## config.mk

```make
export PLATFORM = ihp-sg13g2
export DESIGN_NAME = horizontal_vga
export DESIGN_NICKNAME = d
export VERILOG_FILES = /design/src/rtl/horizontal_vga.sv
export SDC_FILE = /design/constraint.sdc
export NUM_CORES = 1
export LEC_CHECK = 0
export BUFFER_PORTS_ARGS = -buffer_cell sg13g2_buf_2
export CAP_MARGIN = 20
export CORE_MARGIN = 22
export CORE_UTILIZATION = 30
export DETAILED_ROUTE_END_ITERATION = 10
export MAX_ROUTING_LAYER = Metal4
export SLEW_MARGIN = 15
export SYNTH_ARGS = -nofsm -noshare
export SYNTH_HDL_FRONTEND = slang
export SYNTH_SLANG_ARGS = --single-unit
```

## constraint.sdc

```tcl
create_clock -name clk -period 2.4 [get_ports clk]
set_clock_uncertainty 0.2 [all_clocks]
set_input_delay 0.24 -clock clk [delete_from_list [all_inputs] [get_ports clk]]
set_output_delay 0.24 -clock clk [all_outputs]
set_load 0.005 [all_outputs]
```

## src/rtl/horizontal_vga.sv

```systemverilog
// horizontal_vga: horizontal timing generator for the 640x480@60 Hz VGA path.
//
// Divides the system clock down to the pixel rate, counts the line, and produces
// the sync pulse, the display window, the VRAM column address and the end-of-line
// strobe for the vertical stage. The colour bits from VRAM are registered once on
// their way to the pins.
//
// Optional feature: define BLANK_EN to force the colour outputs to 0 whenever the
// beam is outside the horizontal or vertical display window. Without it the
// colour is registered unconditionally and VDISPLAY is ignored.
//
// Ports:
//   clk          system clock (100 MHz)
//   reset        asynchronous active-low reset
//   VDISPLAY     vertical display window from vertical_vga
//   VRAM_RED/GREEN/BLUE  colour bits from VRAM
//   HPIXEL       7-bit VRAM column address
//   HSYNC        horizontal sync, active-low
//   HDISPLAY     1 while the current pixel is visible
//   PIXEL_TICK   one-clk pulse per pixel period
//   LINE_END     one-clk pulse on the line wrap
//   VGA_RED/GREEN/BLUE   registered colour to pins
module horizontal_vga #(
  parameter int unsigned CLK_DIV   = 4,
  parameter int unsigned H_VISIBLE = 640,
  parameter int unsigned H_FRONT   = 16,
  parameter int unsigned H_SYNC    = 96,
  parameter int unsigned H_BACK    = 48,
  parameter int unsigned PIXEL_REP = 5
) (
  input  logic       clk,
  input  logic       reset,
  input  logic       VDISPLAY,
  input  logic       VRAM_RED,
  input  logic       VRAM_GREEN,
  input  logic       VRAM_BLUE,
  output logic [6:0] HPIXEL,
  output logic       HSYNC,
  output logic       HDISPLAY,
  output logic       PIXEL_TICK,
  output logic       LINE_END,
  output logic       VGA_RED,
  output logic       VGA_GREEN,
  output logic       VGA_BLUE
);

  localparam int unsigned HTotal    = H_VISIBLE + H_FRONT + H_SYNC + H_BACK;
  localparam int unsigned SyncStart = H_VISIBLE + H_FRONT;
  localparam int unsigned SyncEnd   = H_VISIBLE + H_FRONT + H_SYNC - 1;

  // A range of one still needs a one-bit counter.
  localparam int unsigned DivW = (CLK_DIV > 1) ? $clog2(CLK_DIV) : 1;
  localparam int unsigned RepW = (PIXEL_REP > 1) ? $clog2(PIXEL_REP) : 1;
  localparam int unsigned HW   = $clog2(HTotal);

  localparam logic [DivW-1:0] DivLast  = DivW'(CLK_DIV - 1);
  localparam logic [RepW-1:0] RepLast  = RepW'(PIXEL_REP - 1);
  localparam logic [HW-1:0]   HLast    = HW'(HTotal - 1);
  localparam logic [HW-1:0]   HVis     = HW'(H_VISIBLE);
  localparam logic [HW-1:0]   HSyncLo  = HW'(SyncStart);
  localparam logic [HW-1:0]   HSyncHi  = HW'(SyncEnd);
  localparam logic [6:0]      HPixMax  = 7'd127;

  logic [DivW-1:0] div_q, div_d;
  logic [HW-1:0]   hcount_q, hcount_d;
  logic [RepW-1:0] rep_q, rep_d;
  logic [6:0]      hpixel_q, hpixel_d;
  logic            hsync_q, hsync_d;
  logic            hdisplay_q, hdisplay_d;
  logic            tick_q, tick_d;
  logic            line_end_q, line_end_d;
  logic            red_q, red_d;
  logic            green_q, green_d;
  logic            blue_q, blue_d;
  logic            wrap;

  always_comb begin
    tick_d     = (div_q == DivLast);
    div_d      = tick_d ? '0 : div_q + 1'b1;
    wrap       = tick_d && (hcount_q == HLast);
    line_end_d = wrap;

    hcount_d = hcount_q;
    rep_d    = rep_q;
    hpixel_d = hpixel_q;

    if (wrap) begin
      hcount_d = '0;
      rep_d    = '0;
      hpixel_d = '0;
    end else if (tick_d) begin
      hcount_d = hcount_q + 1'b1;
      // Replication tracks the new pixel position; in blanking everything holds.
      if (hcount_d < HVis) begin
        if (rep_q == RepLast) begin
          rep_d = '0;
          if (hpixel_q != HPixMax) begin
            hpixel_d = hpixel_q + 1'b1;
          end
        end else begin
          rep_d = rep_q + 1'b1;
        end
      end
    end

    // Derived from the next count so they change on the same edge as hcount.
    hsync_d    = ~((hcount_d >= HSyncLo) && (hcount_d <= HSyncHi));
    hdisplay_d = (hcount_d < HVis);
  end

`ifdef BLANK_EN
  // Gate with the window registered on the previous clk so blanking lines up
  // with the one-clk colour latency.
  logic window;
  assign window  = hdisplay_q & VDISPLAY;
  assign red_d   = VRAM_RED & window;
  assign green_d = VRAM_GREEN & window;
  assign blue_d  = VRAM_BLUE & window;
`else
  logic unused_vdisplay;
  assign unused_vdisplay = VDISPLAY;
  assign red_d   = VRAM_RED;
  assign green_d = VRAM_GREEN;
  assign blue_d  = VRAM_BLUE;
`endif

  always_ff @(posedge clk or negedge reset) begin
    if (!reset) begin
      div_q      <= '0;
      hcount_q   <= '0;
      rep_q      <= '0;
      hpixel_q   <= '0;
      hsync_q    <= 1'b1;
      hdisplay_q <= 1'b1;
      tick_q     <= 1'b0;
      line_end_q <= 1'b0;
      red_q      <= 1'b0;
      green_q    <= 1'b0;
      blue_q     <= 1'b0;
    end else begin
      div_q      <= div_d;
      hcount_q   <= hcount_d;
      rep_q      <= rep_d;
      hpixel_q   <= hpixel_d;
      hsync_q    <= hsync_d;
      hdisplay_q <= hdisplay_d;
      tick_q     <= tick_d;
      line_end_q <= line_end_d;
      red_q      <= red_d;
      green_q    <= green_d;
      blue_q     <= blue_d;
    end
  end

  assign HPIXEL     = hpixel_q;
  assign HSYNC      = hsync_q;
  assign HDISPLAY   = hdisplay_q;
  assign PIXEL_TICK = tick_q;
  assign LINE_END   = line_end_q;
  assign VGA_RED    = red_q;
  assign VGA_GREEN  = green_q;
  assign VGA_BLUE   = blue_q;

endmodule

```

# Word-level counts from Yosys, hierarchy flattened
# Cells that the tools add are included.
# word_totals
register_bits	29
in_bits	6
output_inout_bits	14
word_cells	44
# classes
add_sub_neg	4
magnitude_cmp	4
n_eq_ne	4
muxes	12
bitwise	1
n_reduce_logical	8
# ops
cell	n
$mux W7	5
$lt A10 B10 Y1 const B	2
$mux W10	2
$mux W3	4
$add A10 B1 Y10 const B	1
$eq A10 B10 Y1 const B	1
$ge A10 B10 Y1 const B	1
$le A10 B10 Y1 const B	1
$reduce_bool A2 Y1	4
$add A7 B1 Y7 const B	1
$ne A7 B7 Y1 const B	1
$reduce_and A4 Y1	1
$add A3 B1 Y3 const B	1
$eq A3 B3 Y1 const B	1
$add A2 B1 Y2 const B	1
$eq A2 B2 Y1 const B	1
$logic_and A1 B1 Y1	2
$mux W2	1
$reduce_and A2 Y1	1
$not A1 Y1	1

# Longest topological paths before layout
# Gate-level depths: netlist of the first run.
# depth
word_depth	6
mapped_depth	7
depth_no_buf	5

# Least setup slack after synthesis of the first run
# Ideal clock, no wire load.
# synth_path
kind	flip-flop to flip-flop
startpoint	register hcount_q[1]
endpoint	register hpixel_q[4] (netlist: HPIXEL[4])
setup_time_ps	122
arrival_ps	1116
required_time_ps	2078
slack_ps	962
stages_incl_launch_ff	7
path_buffers	1
period_less_slack_ps	1438
path_cell_list	dfrbpq_1 -> nand4_1 -> nor3_2 -> o21ai_1 -> buf_4 -> nor4_2 -> mux2_1
# synth_between
elab_chain_len	4
elab_cells_between_ends	10
classes_between	1 x add/sub; 1 x order compare; 1 x eq/ne; 1 x mux; 6 x reduce/logical
# synth_rtl
item	line	text
start: declaration	65	logic [HW-1:0] hcount_q, hcount_d;
start signal: assignment	142	hcount_q <= hcount_d;
$add A10 B1 Y10 or $eq A10 B10 Y1 (tied branches)	92, 80	
$lt A10 B10 Y1 or $logic_and A1 B1 Y1 (tied branches)	94, 80	
$reduce_bool A2 Y1 (no source line)	n/a	
$reduce_and A4 Y1 (no source line)	n/a	
end signal: assignment	144	hpixel_q <= hpixel_d;
end: declaration	67	logic [6:0] hpixel_q, hpixel_d;
# Several ways; a longest one is shown, not always the timed one.
# A chain may end at the register's enable or synchronous reset.

# Final worst setup path of the first run
# Ends and elaborated chain as after synthesis.

==> run_results.csv, run 1 <==
group,metric,value,unit
final_layout,multi_input_area,1012,sq um
drt,metal2_length,2131,um
yosys,synth_compound_area_share,9.254,%
yosys,syn_inst,142,
global_route,antenna_found_initial,0,
clock_tree,clk_latency,0.21,ns
yosys,yosys.area.top_type_share,56.17,%
place,dpl_cell_area,2698,sq um
place,dp_hpwl,2836,um
yosys,yosysWarnings,1,
timing,drv_slew,0,
global_route,grt_pass1_vias,1043,
setup_path,max_stage_delay,0.26,ns
yosys,synth_area_per_cell,17.81,sq um
drt,drt-pass1-iter-count,4,
die,die_h,135.8,um
place,port_buffers,18,
drt,routed-wl-metal4,34,um
drt,vias,1041,
timing,max_slew_margin,88.76,%
global_route,track_usage,4.347,%
yosys,yosysSeqAreaShare,56.17,%
setup_path,crit_slowest_cell,"nand4_1",
die,taps,0,
clock_tree,clk_pin_slew,0.04,ns
timing,grt_setup_unrepaired,"false",
yosys,yosys-mux-area-fraction,2.152,%
yosys,synth_cell_type_count,29,
timing,period_share,73.94,%
timing,worst_slew_pin_slew,0.2819,ns
yosys,synth_ff_type,"dfrbpq_1",
yosys,synth_xor_area_share,5.165,%
clock_tree,cts_buffers,9,
final_layout,area_growth,14.42,%
timing,final.min_clock_period,1.775,ns
global_route,grt_first_pass_wirelength,6170,um
timing,hold_viol_final,0,
yosys,synth.area.top_cells,"dfrbpq_1 56%, o21ai_1 5.0%, xnor2_1 3.4%",
drt,dr_wl_metal3,1670,um
setup_path,crit_path_end_kind,"flop",
yosys,yosysMostFrequentCell,"dfrbpq_1",
timing,setup_viol,0,
flow_run,max_cap_violations,0,
clock_tree,cts_resized,0,
global_route,grt_max_degree,9,
drt,drt_wl_total,3836,um
drt,drt_first_iter_violations,25,
power_and_ir_drop,max-vdd-ir-drop,1.339,mV
die,rows,24,
drt,via_per_inst,5.881,
yosys,synth_seq_cells,29,
setup_path,cp-start-kind,"flop",
clock_tree,cts_num_sinks,29,
clock_tree,htree_levels,3,
timing,drv_fanout,0,
timing,tns,0,ns
clock_tree,cts_buffer_depth,2,
place,routabilityCongestion,0.5596,
clock_tree,root_buffer,"buf_4",
global_route,overflow,0,
final_layout,fill_cells,556,
yosys,syn_area,2529,sq um
setup_path,cp_max_fo,6,
drt,highest_layer,"Metal4",
yosys,syn_nets,148,
drt,wl_per_cell,21.67,um
worst_hold_path,hp-class,"primary input to async pin",
setup_path,r2r_setup_slack,0.63,ns
power_and_ir_drop,p_leak,346.8,nW
die,die_w,135.8,um
yosys,yosys.area_share.simple,23.46,%
setup_path,required,2.30,ns
clock_tree,cts_tree,"done",
drt,ant_nets,0,
drt,drc,0,
final_layout,regArea,1421,sq um
outcome,outcome,"finished clean",
yosys,ys_top_cells_by_count,"29 x dfrbpq_1, 14 x o21ai_1, 12 x inv_1",
setup_path,arrival,1.67,ns
yosys,synth_largest_area_cell,"dfrbpq_1",
die,dieArea,18450,sq um
power_and_ir_drop,p_per_area,315.6,nW/um^2
final_layout,nNetsFinal,182,
timing,timing.fmax,563.5,MHz
setup_path,path_class,"flop to flop",
final_layout,drive_gt1_share,18.64,%
die,initial_core_util,30.41,%
yosys,synth_comb_area_leader,"simple AND/OR/NAND/NOR gates",
final_layout,n_antenna_cell,0,
final_layout,fin_util,34.79,%
setup_path,worstPathCellList,"nand4_1 -> nor3_2 -> o21ai_1 -> buf_1 -> nor4_2 -> mux2_1",
die,core_area,8317,sq um
die,ioPinCount,20,
final_layout,fin_area,2894,sq um
[per-layer routing]
metal / up-vias / global-route usage [%]
Metal1: 582 / -
Metal4: 0 / 0
Metal2: 446 / 7.991
Metal3: 13 / 4.870
Metal5: - / -
[report_power, final]
group | switching [mW] | internal [mW]
Combinational | 0.00753 | 0.00620
Sequential | 0.000314 | 0.642
Clock | 0.116 | 0.140
[flip-flops by register name, indices dropped and copies added (netlist names)]
name and flops:
rep_q 3, HDISPLAY 1, HPIXEL 7, LINE_END 1, div_q 2, VGA_GREEN 1
PIXEL_TICK 1, HSYNC 1, VGA_BLUE 1, VGA_RED 1, hcount_q 10
[cells by family (layout without fill, tap and decap cells)]
| group | count (synthesis) | in the layout |
|---|---|---|
| buffers and inverters | 15 | 50 |
| muxes | 3 | 3 |
| AOI/OAI and AO/OA | 24 | 24 |
| xor gates and xnor gates | 9 | 9 |
| DFF | 29 | 29 |
| and+or+nand+nor | 62 | 62 |
[final timing paths]
check                            startpoint         end  cells after the start
worst max-delay path            hcount_q[1]   HPIXEL[4]                      6
worst max register to register  hcount_q[1]   HPIXEL[4]                      6
min in group clk                   div_q[1]    div_q[1]                      1
worst min-delay path                  reset   HPIXEL[4]                      1
worst min register to register     div_q[1]    div_q[1]                      1
max in group asynchronous             reset  PIXEL_TICK                      3
[placed cells by master (no fill, tap or decap), types with 6 or more instances in the layout]
master / netlist / layout
nand2_1: 11 / 11
a21oi_1: 7 / 7
xnor2_1: 6 / 6
nor2_1: 11 / 11
dfrbpq_1: 29 / 29
inv_1: 12 / 15
nand3_1: 6 / 6
buf_4: 1 / 9
o21ai_1: 14 / 14
buf_2: 1 / 18
[area by class of cell]
cell class                 instances  share of cell area (%)
sequential                        29                   49.09
multi-input combinational         98                   34.98
timing repair buffer              26                   8.589
clock buffer                       9                   4.514
inverter                          12                   2.257
clock inverter                     3                  0.5643
[through the flow]
stage	total power, mW	worst slack, ns	hold slack (ns)	std cells
after detailed placement	0.6604	0.6507	0.07169	162
final	0.9133	0.6255	0.07301	177
after global routing	0.9424	0.4625	0.06800	177
after CTS	0.9222	0.6323	0.06917	177
after global placement	0.6604	0.6587	0.06986	162
after floorplan	0.6498	0.9621	0.05885	142
[critical path: cells and delay by family, from the launching register on]
family	cells	cell delay, ns
simple gates	3	0.66
compound gates	1	0.23
buf+inv	1	0.16
flops	1	0.22
mux	1	0.19
[repair_timing]
action / 4_1_cts / 5_1_grt
hold buffers: 3 / 0
setup buffers: 0 / 0
endpoints found under the hold margin: 3 / 0
(Power assumes the default switching activity.)
==> inputs of run 2 (changes only) <==
--- a/config.mk
+++ b/config.mk
@@ -5,6 +5,7 @@
 export SDC_FILE = /design/constraint.sdc
 export NUM_CORES = 1
 export LEC_CHECK = 0
+export ABC_AREA = 1
 export BUFFER_PORTS_ARGS = -buffer_cell sg13g2_buf_2
 export CAP_MARGIN = 20
 export CORE_MARGIN = 22
==> constraint.sdc (replaced) <==
create_clock -name clk -period 1.55 [get_ports clk]
set_clock_uncertainty 0.2 [all_clocks]
set_input_delay 0.155 -clock clk [delete_from_list [all_inputs] [get_ports clk]]
set_output_delay 0.155 -clock clk [all_outputs]
set_load 0.005 [all_outputs]
==> run 2 against run 1 <==
  * First-iteration DRC count up 80%
  * Worst setup slack worse by 0.51 ns
  * Die area down 0.63%
  * Wire length up 8.3%
==> run_results.csv, run 2 <==
group,metric,value,unit
timing,grt_setup_unrepaired,"true",
setup_path,cp_max_fo,4,
worst_hold_path,hp-class,"flop to flop",
worst_hold_path,holdCritStartpoint,"div_q[1]",
clock_tree,cts_tree,"done",
die,ioPinCount,20,
drt,routed-wl-metal4,28,um
clock_tree,clk_latency,0.22,ns
yosys,synth.area.top_cells,"dfrbpq_1 57%, nand2_1 11%, nand3_1 5.4%",
global_route,track_usage,4.839,%
timing,holdWs,0.07726,ns
timing,tns,0,ns
final_layout,area_growth,21.36,%
setup_path,startpoint,"HPIXEL[1]",
drt,vias,1113,
final_layout,drive_gt1_share,24.17,%
power_and_ir_drop,p_sw,0.1888,mW
final_layout,fill_cells,505,
yosys,synth_cell_type_count,24,
timing,timing.fmax,695.3,MHz
setup_path,crit_path_end_kind,"flop",
die,dieArea,18330,sq um
final_layout,nNetsFinal,216,
drt,via_per_inst,5.275,
place,port_buffers,18,
power_and_ir_drop,max-vdd-ir-drop,2.089,mV
global_route,grt_max_degree,9,
setup_path,cp-start-kind,"flop",
yosys,syn_nets,161,
die,die_w,135.4,um
global_route,use_metal2,7.749,%
timing,hold_viol_final,0,
yosys,synth_area_per_cell,16.17,sq um
final_layout,largest_reg_flops,10,
timing,setup_ws,0.1118,ns
place,routabilityCongestion,0.6064,
place,dp_hpwl,3117,um
die,initial_core_util,31.60,%
global_route,grt_first_pass_wirelength,6868,um
yosys,yosysWarnings,1,
final_layout,multi_input_area,943.5,sq um
clock_tree,cts_buffer_depth,2,
clock_tree,clk_pin_slew,0.04,ns
global_route,antenna_found_initial,0,
drt,drt_wl_total,4155,um
yosys,syn_area,2506,sq um
drt,drt-pass1-iter-count,4,
timing,worst_slew_pin_slew,0.2311,ns
die,taps,0,
yosys,synth_seq_cells,29,
clock_tree,cts_buffers,9,
setup_path,arrival,1.34,ns
clock_tree,htree_levels,3,
global_route,grtUsagemetal4,0,%
yosys,synth_ff_type,"dfrbpq_1",
setup_path,required,1.45,ns
global_route,grt_pass1_vias,1236,
power_and_ir_drop,intPower,1.224,mW
global_route,gr-max-usage-layer,"Metal2",
final_layout,top_register,"hcount_q",
power_and_ir_drop,p_per_area,464.6,nW/um^2
yosys,yosysSeqAreaShare,56.70,%
outcome,outcome,"finished clean",
timing,drv_slew,0,
final_layout,final_common_cell,"nand2_1",
yosys,syn_inst,155,
place,dp_slack,0.000006883,ns
setup_path,path_class,"flop to flop",
timing,max_slew_margin,90.78,%
yosys,ys_top_cells_by_count,"38 x nand2_1, 29 x dfrbpq_1, 15 x nand3_1",
power_and_ir_drop,switching_share,13.37,%
timing,drv_fanout,0,
drt,wl_per_cell,19.69,um
final_layout,n_antenna_cell,0,
global_route,overflow,0,
setup_path,reg2reg_from,"HPIXEL[1]",
final_layout,regArea,1424,sq um
timing,final.min_clock_period,1.438,ns
yosys,synth_largest_area_cell,"dfrbpq_1",
drt,drc,0,
power_and_ir_drop,pwr-share-comb,1.7,%
drt,metal2_length,2171,um
global_route,use_metal3,6.281,%
drt,drt_first_iter_violations,45,
place,dp_cells,188,
power_and_ir_drop,seq_power_share,70.5,%
worst_hold_path,min_path_cells,1,
power_and_ir_drop,clkPwrFrac,27.8,%
setup_path,r2r_cells,11,
die,rows,23,
timing,period_share,92.79,%
drt,dr_wl_metal3,1955,um
yosys,yosys.area.top_type_share,56.70,%
die,die_h,135.4,um
power_and_ir_drop,p_leak,319.9,nW
clock_tree,root_buffer,"buf_4",
flow_run,max_cap_violations,0,
timing,setup_viol,0,
final_layout,finalNonFillerCells,211,
drt,ant_nets,0,
clock_tree,cts_num_sinks,29,
die,core_area,7929,sq um
final_layout,final_cell_mix,"34 x nand2_1, 27 x dfrbpq_1, 23 x buf_2",
yosys,yosysMostFrequentCell,"nand2_1",
==> run 2: cell count changes after synthesis, sizes merged, moves of 4 or more <==
| cell | change |
|---|---|
| o21ai | -13 |
| nand2 | +32 |
| nand4 | -4 |
| inv | +5 |
| nand3 | +9 |
==> run 2: critical path, stage by stage, from the launching register on <==
cell and delay (ns):
dfrbpq_1 0.22, nand2_2 0.08, nor2b_2 0.07, nand2_1 0.07, inv_1 0.07, nand2_1 0.08, nor2b_2 0.08, and2_1 0.12
o21ai_1 0.11, buf_2 0.12, nand3_1 0.05, nand2_1 0.05
==> run 2: logic make-up (layout without fill, tap and decap cells) <==
family,count (synthesis),count (layout),share of synthesized area [%]
xor gates and xnor gates,5,5,2.896
buffers and inverters,20,76,6.372
AOI/OAI and AO/OA,8,8,2.896
and+or+nand+nor,93,93,31.14
DFF,29,29,56.70
==> run 2: layout make-up <==
| class | instances | area share, % |
|---|---|---|
| clock buffer | 9 | 4.296 |
| clock inverter | 3 | 0.5370 |
| inverter | 17 | 3.520 |
| multi-input combinational | 106 | 31.03 |
| sequential | 29 | 46.84 |
| timing repair buffer | 47 | 13.78 |
==> run 2: stage by stage <==
step                      utilization [%]  cell area (sq um)  total power [mW]
after CTS                           37.53               2976             1.430
final                               38.35               3041             1.413
after global placement              34.67               2749             1.023
after detailed placement            34.67               2749             1.024
after global routing                38.35               3041             1.469
after floorplan                         -               2506             1.006
==> run 2: final timing paths <==
path	to	slack (ns)
setup / recovery	HPIXEL[0]	0.11
hold / removal	div_q[1]	0.08
setup reg to reg	HPIXEL[0]	0.11
hold reg to reg	div_q[1]	0.08
max in group asynchronous	hcount_q[3]	0.50
min in group asynchronous	HPIXEL[5]	0.34
==> run 2: per-layer routing <==
layer / share of wire [%] / up-vias
Metal5: 0 / -
Metal4: 0.67 / 0
Metal3: 47 / 8
Metal2: 52 / 476
Metal1: - / 629
==> run 2: timing repair <==
item | in CTS | in global routing
pin swaps | 0 | 6
hold buffers | 4 | 0
resized for setup | 0 | 11
setup endpoints to repair | 1 | 10
hold endpoints to repair | 7 | 0
setup buffers | 2 | 5
==> run 2: power by group through the flow <==
stage                     clock network, mW  logic, mW  registers (mW)
after floorplan                           0  0.0000144            1.01
after global placement                    0     0.0178            1.01
after detailed placement                  0     0.0184            1.01
after CTS                             0.410     0.0246           0.995
after global routing                  0.448     0.0264           0.994
final                                 0.393     0.0238           0.996
==> inputs of run 3 (changes only) <==
==> constraint.sdc (replaced) <==
create_clock -name clk -period 1.2 [get_ports clk]
set_clock_uncertainty 0.2 [all_clocks]
set_input_delay 0.12 -clock clk [delete_from_list [all_inputs] [get_ports clk]]
set_output_delay 0.12 -clock clk [all_outputs]
set_load 0.005 [all_outputs]
==> run 3 against run 2 <==
  * The flow now finishes with violations (setup timing)
  * Fmax rose by 2.0%
  * Worst setup slack got worse by 0.32 ns
  * Total power rose by 33%
  * Flip-flop and latch count did not move
==> run_results.csv, run 3 (synthesis gave the netlist of run 2 again) <==
group,metric,value,unit
outcome,outcome,"complete, but fails checks",
outcome,violations,"setup timing",
timing,timing.fmax,709.2,MHz
final_layout,final_cell_mix,"60 x buf_1, 23 x dfrbpq_1, 23 x buf_2",
timing,holdWs,0.1124,ns
timing,final.min_clock_period,1.410,ns
setup_path,cpMostUsedCell,"nand2_2",
clock_tree,cts_buffers,9,
setup_path,arrival,1.32,ns
clock_tree,cts_tree,"done",
setup_path,crit_slowest_cell,"dfrbpq_2",
setup_path,required,1.11,ns
drt,metal2_length,2461,um
drt,via_per_inst,4.878,
clock_tree,clk_pin_slew,0.04,ns
final_layout,final_common_cell,"buf_1",
final_layout,drive_gt1_share,30.98,%
die,ioPinCount,20,
drt,drc,0,
clock_tree,clk_latency,0.22,ns
clock_tree,cts_buffer_depth,2,
clock_tree,htree_levels,3,
setup_path,crit_path_end_kind,"flop",
setup_path,path_class,"flop to flop",
die,dieArea,18330,sq um
setup_path,max_stage_delay,0.19,ns
timing,max_slew_margin,91.98,%
global_route,overflow,0,
timing,hold_viol_final,0,
timing,period_share,117.5,%
timing,worst_slew_pin_slew,0.2011,ns
setup_path,r2r-end,"rep_q[2]",
power_and_ir_drop,p_leak,294.0,nW
drt,vias,1244,
setup_path,r2r_cells,11,
clock_tree,cts_num_sinks,29,
final_layout,nNetsFinal,256,
worst_hold_path,min_path_cells,2,
die,taps,0,
drt,dr_wl_metal3,2038,um
die,core_area,7929,sq um
worst_hold_path,hp-class,"flop to flop",
flow_run,max_cap_violations,0,
final_layout,n_antenna_cell,0,
timing,drv_slew,0,
place,dp_slack,-0.2146,ns
worst_hold_path,holdCritStartpoint,"rep_q[2]",
die,rows,23,
timing,grt_setup_unrepaired,"true",
power_and_ir_drop,p_per_area,535.9,nW/um^2
setup_path,worstPathCellList,"nand2_2 -> nor2_2 -> nand4_1 -> nor2_1 -> nor2_1 -> nand2_1 -> nand3_1 -> buf_4 -> nand2_2 -> nand2_2 -> nand2_1",
global_route,grt_pass1_vias,1253,
final_layout,fin_util,44.26,%
setup_path,r2r_setup_slack,-0.21,ns
drt,routed-wl-metal4,56,um
final_layout,top_register,"hcount_q",
final_layout,largest_reg_flops,10,
global_route,grt_max_degree,9,
drt,drt-pass1-iter-count,4,
drt,drt_wl_total,4555,um
timing,setup_ws,-0.2101,ns
setup_path,cp_max_fo,6,
global_route,grt_first_pass_wirelength,6775,um
power_and_ir_drop,max-vdd-ir-drop,3.515,mV
setup_path,cp-start-kind,"flop",
drt,wl_per_cell,17.86,um
setup_path,startpoint,"hcount_q[2]",
place,dp_hpwl,3369,um
global_route,antenna_found_initial,0,
final_layout,area_growth,40.04,%
worst_hold_path,min_to,"rep_q[2]",
timing,drv_fanout,0,
setup_path,reg2reg_from,"hcount_q[2]",
global_route,track_usage,4.887,%
setup_path,path_buf_inv,1,
drt,ant_nets,0,
timing,setup_viol,14,
setup_path,crit_family,"simple AND/OR/NAND/NOR gates",
clock_tree,root_buffer,"buf_4",
drt,drt_first_iter_violations,55,
die,initial_core_util,31.60,%
place,port_buffers,18,
die,die_h,135.4,um
place,routabilityCongestion,0.5940,
die,die_w,135.4,um
run 3: cell count changes in the layout (fill, tap and decap cells not counted), moves of 2 or more:
cell,change
inv_1,-2
nand2_2,+13
dfrbpq_1,-4
dfrbpq_2,+4
nor2_1,-3
inv_2,+2
nor2_2,+3
buf_8,+3
buf_1,+40
nand2_1,-13
run 3: worst max path at each step:
stage                      to  slack [ns]  cells past startpoint
detailed placement   rep_q[2]       -0.21                     11
global route         rep_q[2]       -0.31                     11
CTS                  rep_q[2]       -0.19                     11
floorplan           HPIXEL[0]       -0.09                     12
finish               rep_q[2]       -0.21                     11
global placement     rep_q[2]       -0.17                     11
run 3: through the flow:
step	TNS [ns]	instances	power, mW	instance area, sq um
after floorplan	-0.9393	155	1.302	2540
after global placement	-1.903	229	1.324	3095
after detailed placement	-2.407	229	1.325	3095
after CTS	-2.242	252	1.900	3362
after global routing	-3.570	255	1.947	3509
final	-2.308	255	1.880	3509
run 3: layout make-up:
class | instances | area, sq um
fillers | 497 | 4420
flip-flops and latches | 29 | 1432
multi-input cells | 106 | 1018
repair buffers | 87 | 765.7
clock buffers | 13 | 159.7
inverters | 17 | 117.9
clock inverters | 3 | 16.33
run 3: worst reg2reg max path, delay by kind of cell (launching register included):
family	cells	stage delay (ns)
and+or+nand+nor	10	0.75
DFF	1	0.19
buffers and inverters	1	0.15
run 3: layer usage:
layer   GRT usage [%]  vias up  part of all wire (%)
Metal3          6.143        8                    45
Metal5              -        -                     0
Metal4              0        0                   1.2
Metal1              -      712                     -
Metal2          8.092      524                    54
run 3: repair_timing:
| action | 4_1_cts | 5_1_grt |
|---|---|---|
| setup endpoints to repair | 14 | 16 |
| hold endpoints to repair | 7 | 0 |
| pin swaps | 7 | 11 |
| setup buffers | 4 | 4 |
| resized for setup | 1 | 23 |
| hold buffers | 4 | 0 |
run 3: where the power goes:
group	switching, mW	total [mW]	internal [mW]
Clock	0.244	0.562	0.318
Combinational	0.0158	0.0308	0.0150
Sequential	0.000649	1.29	1.29
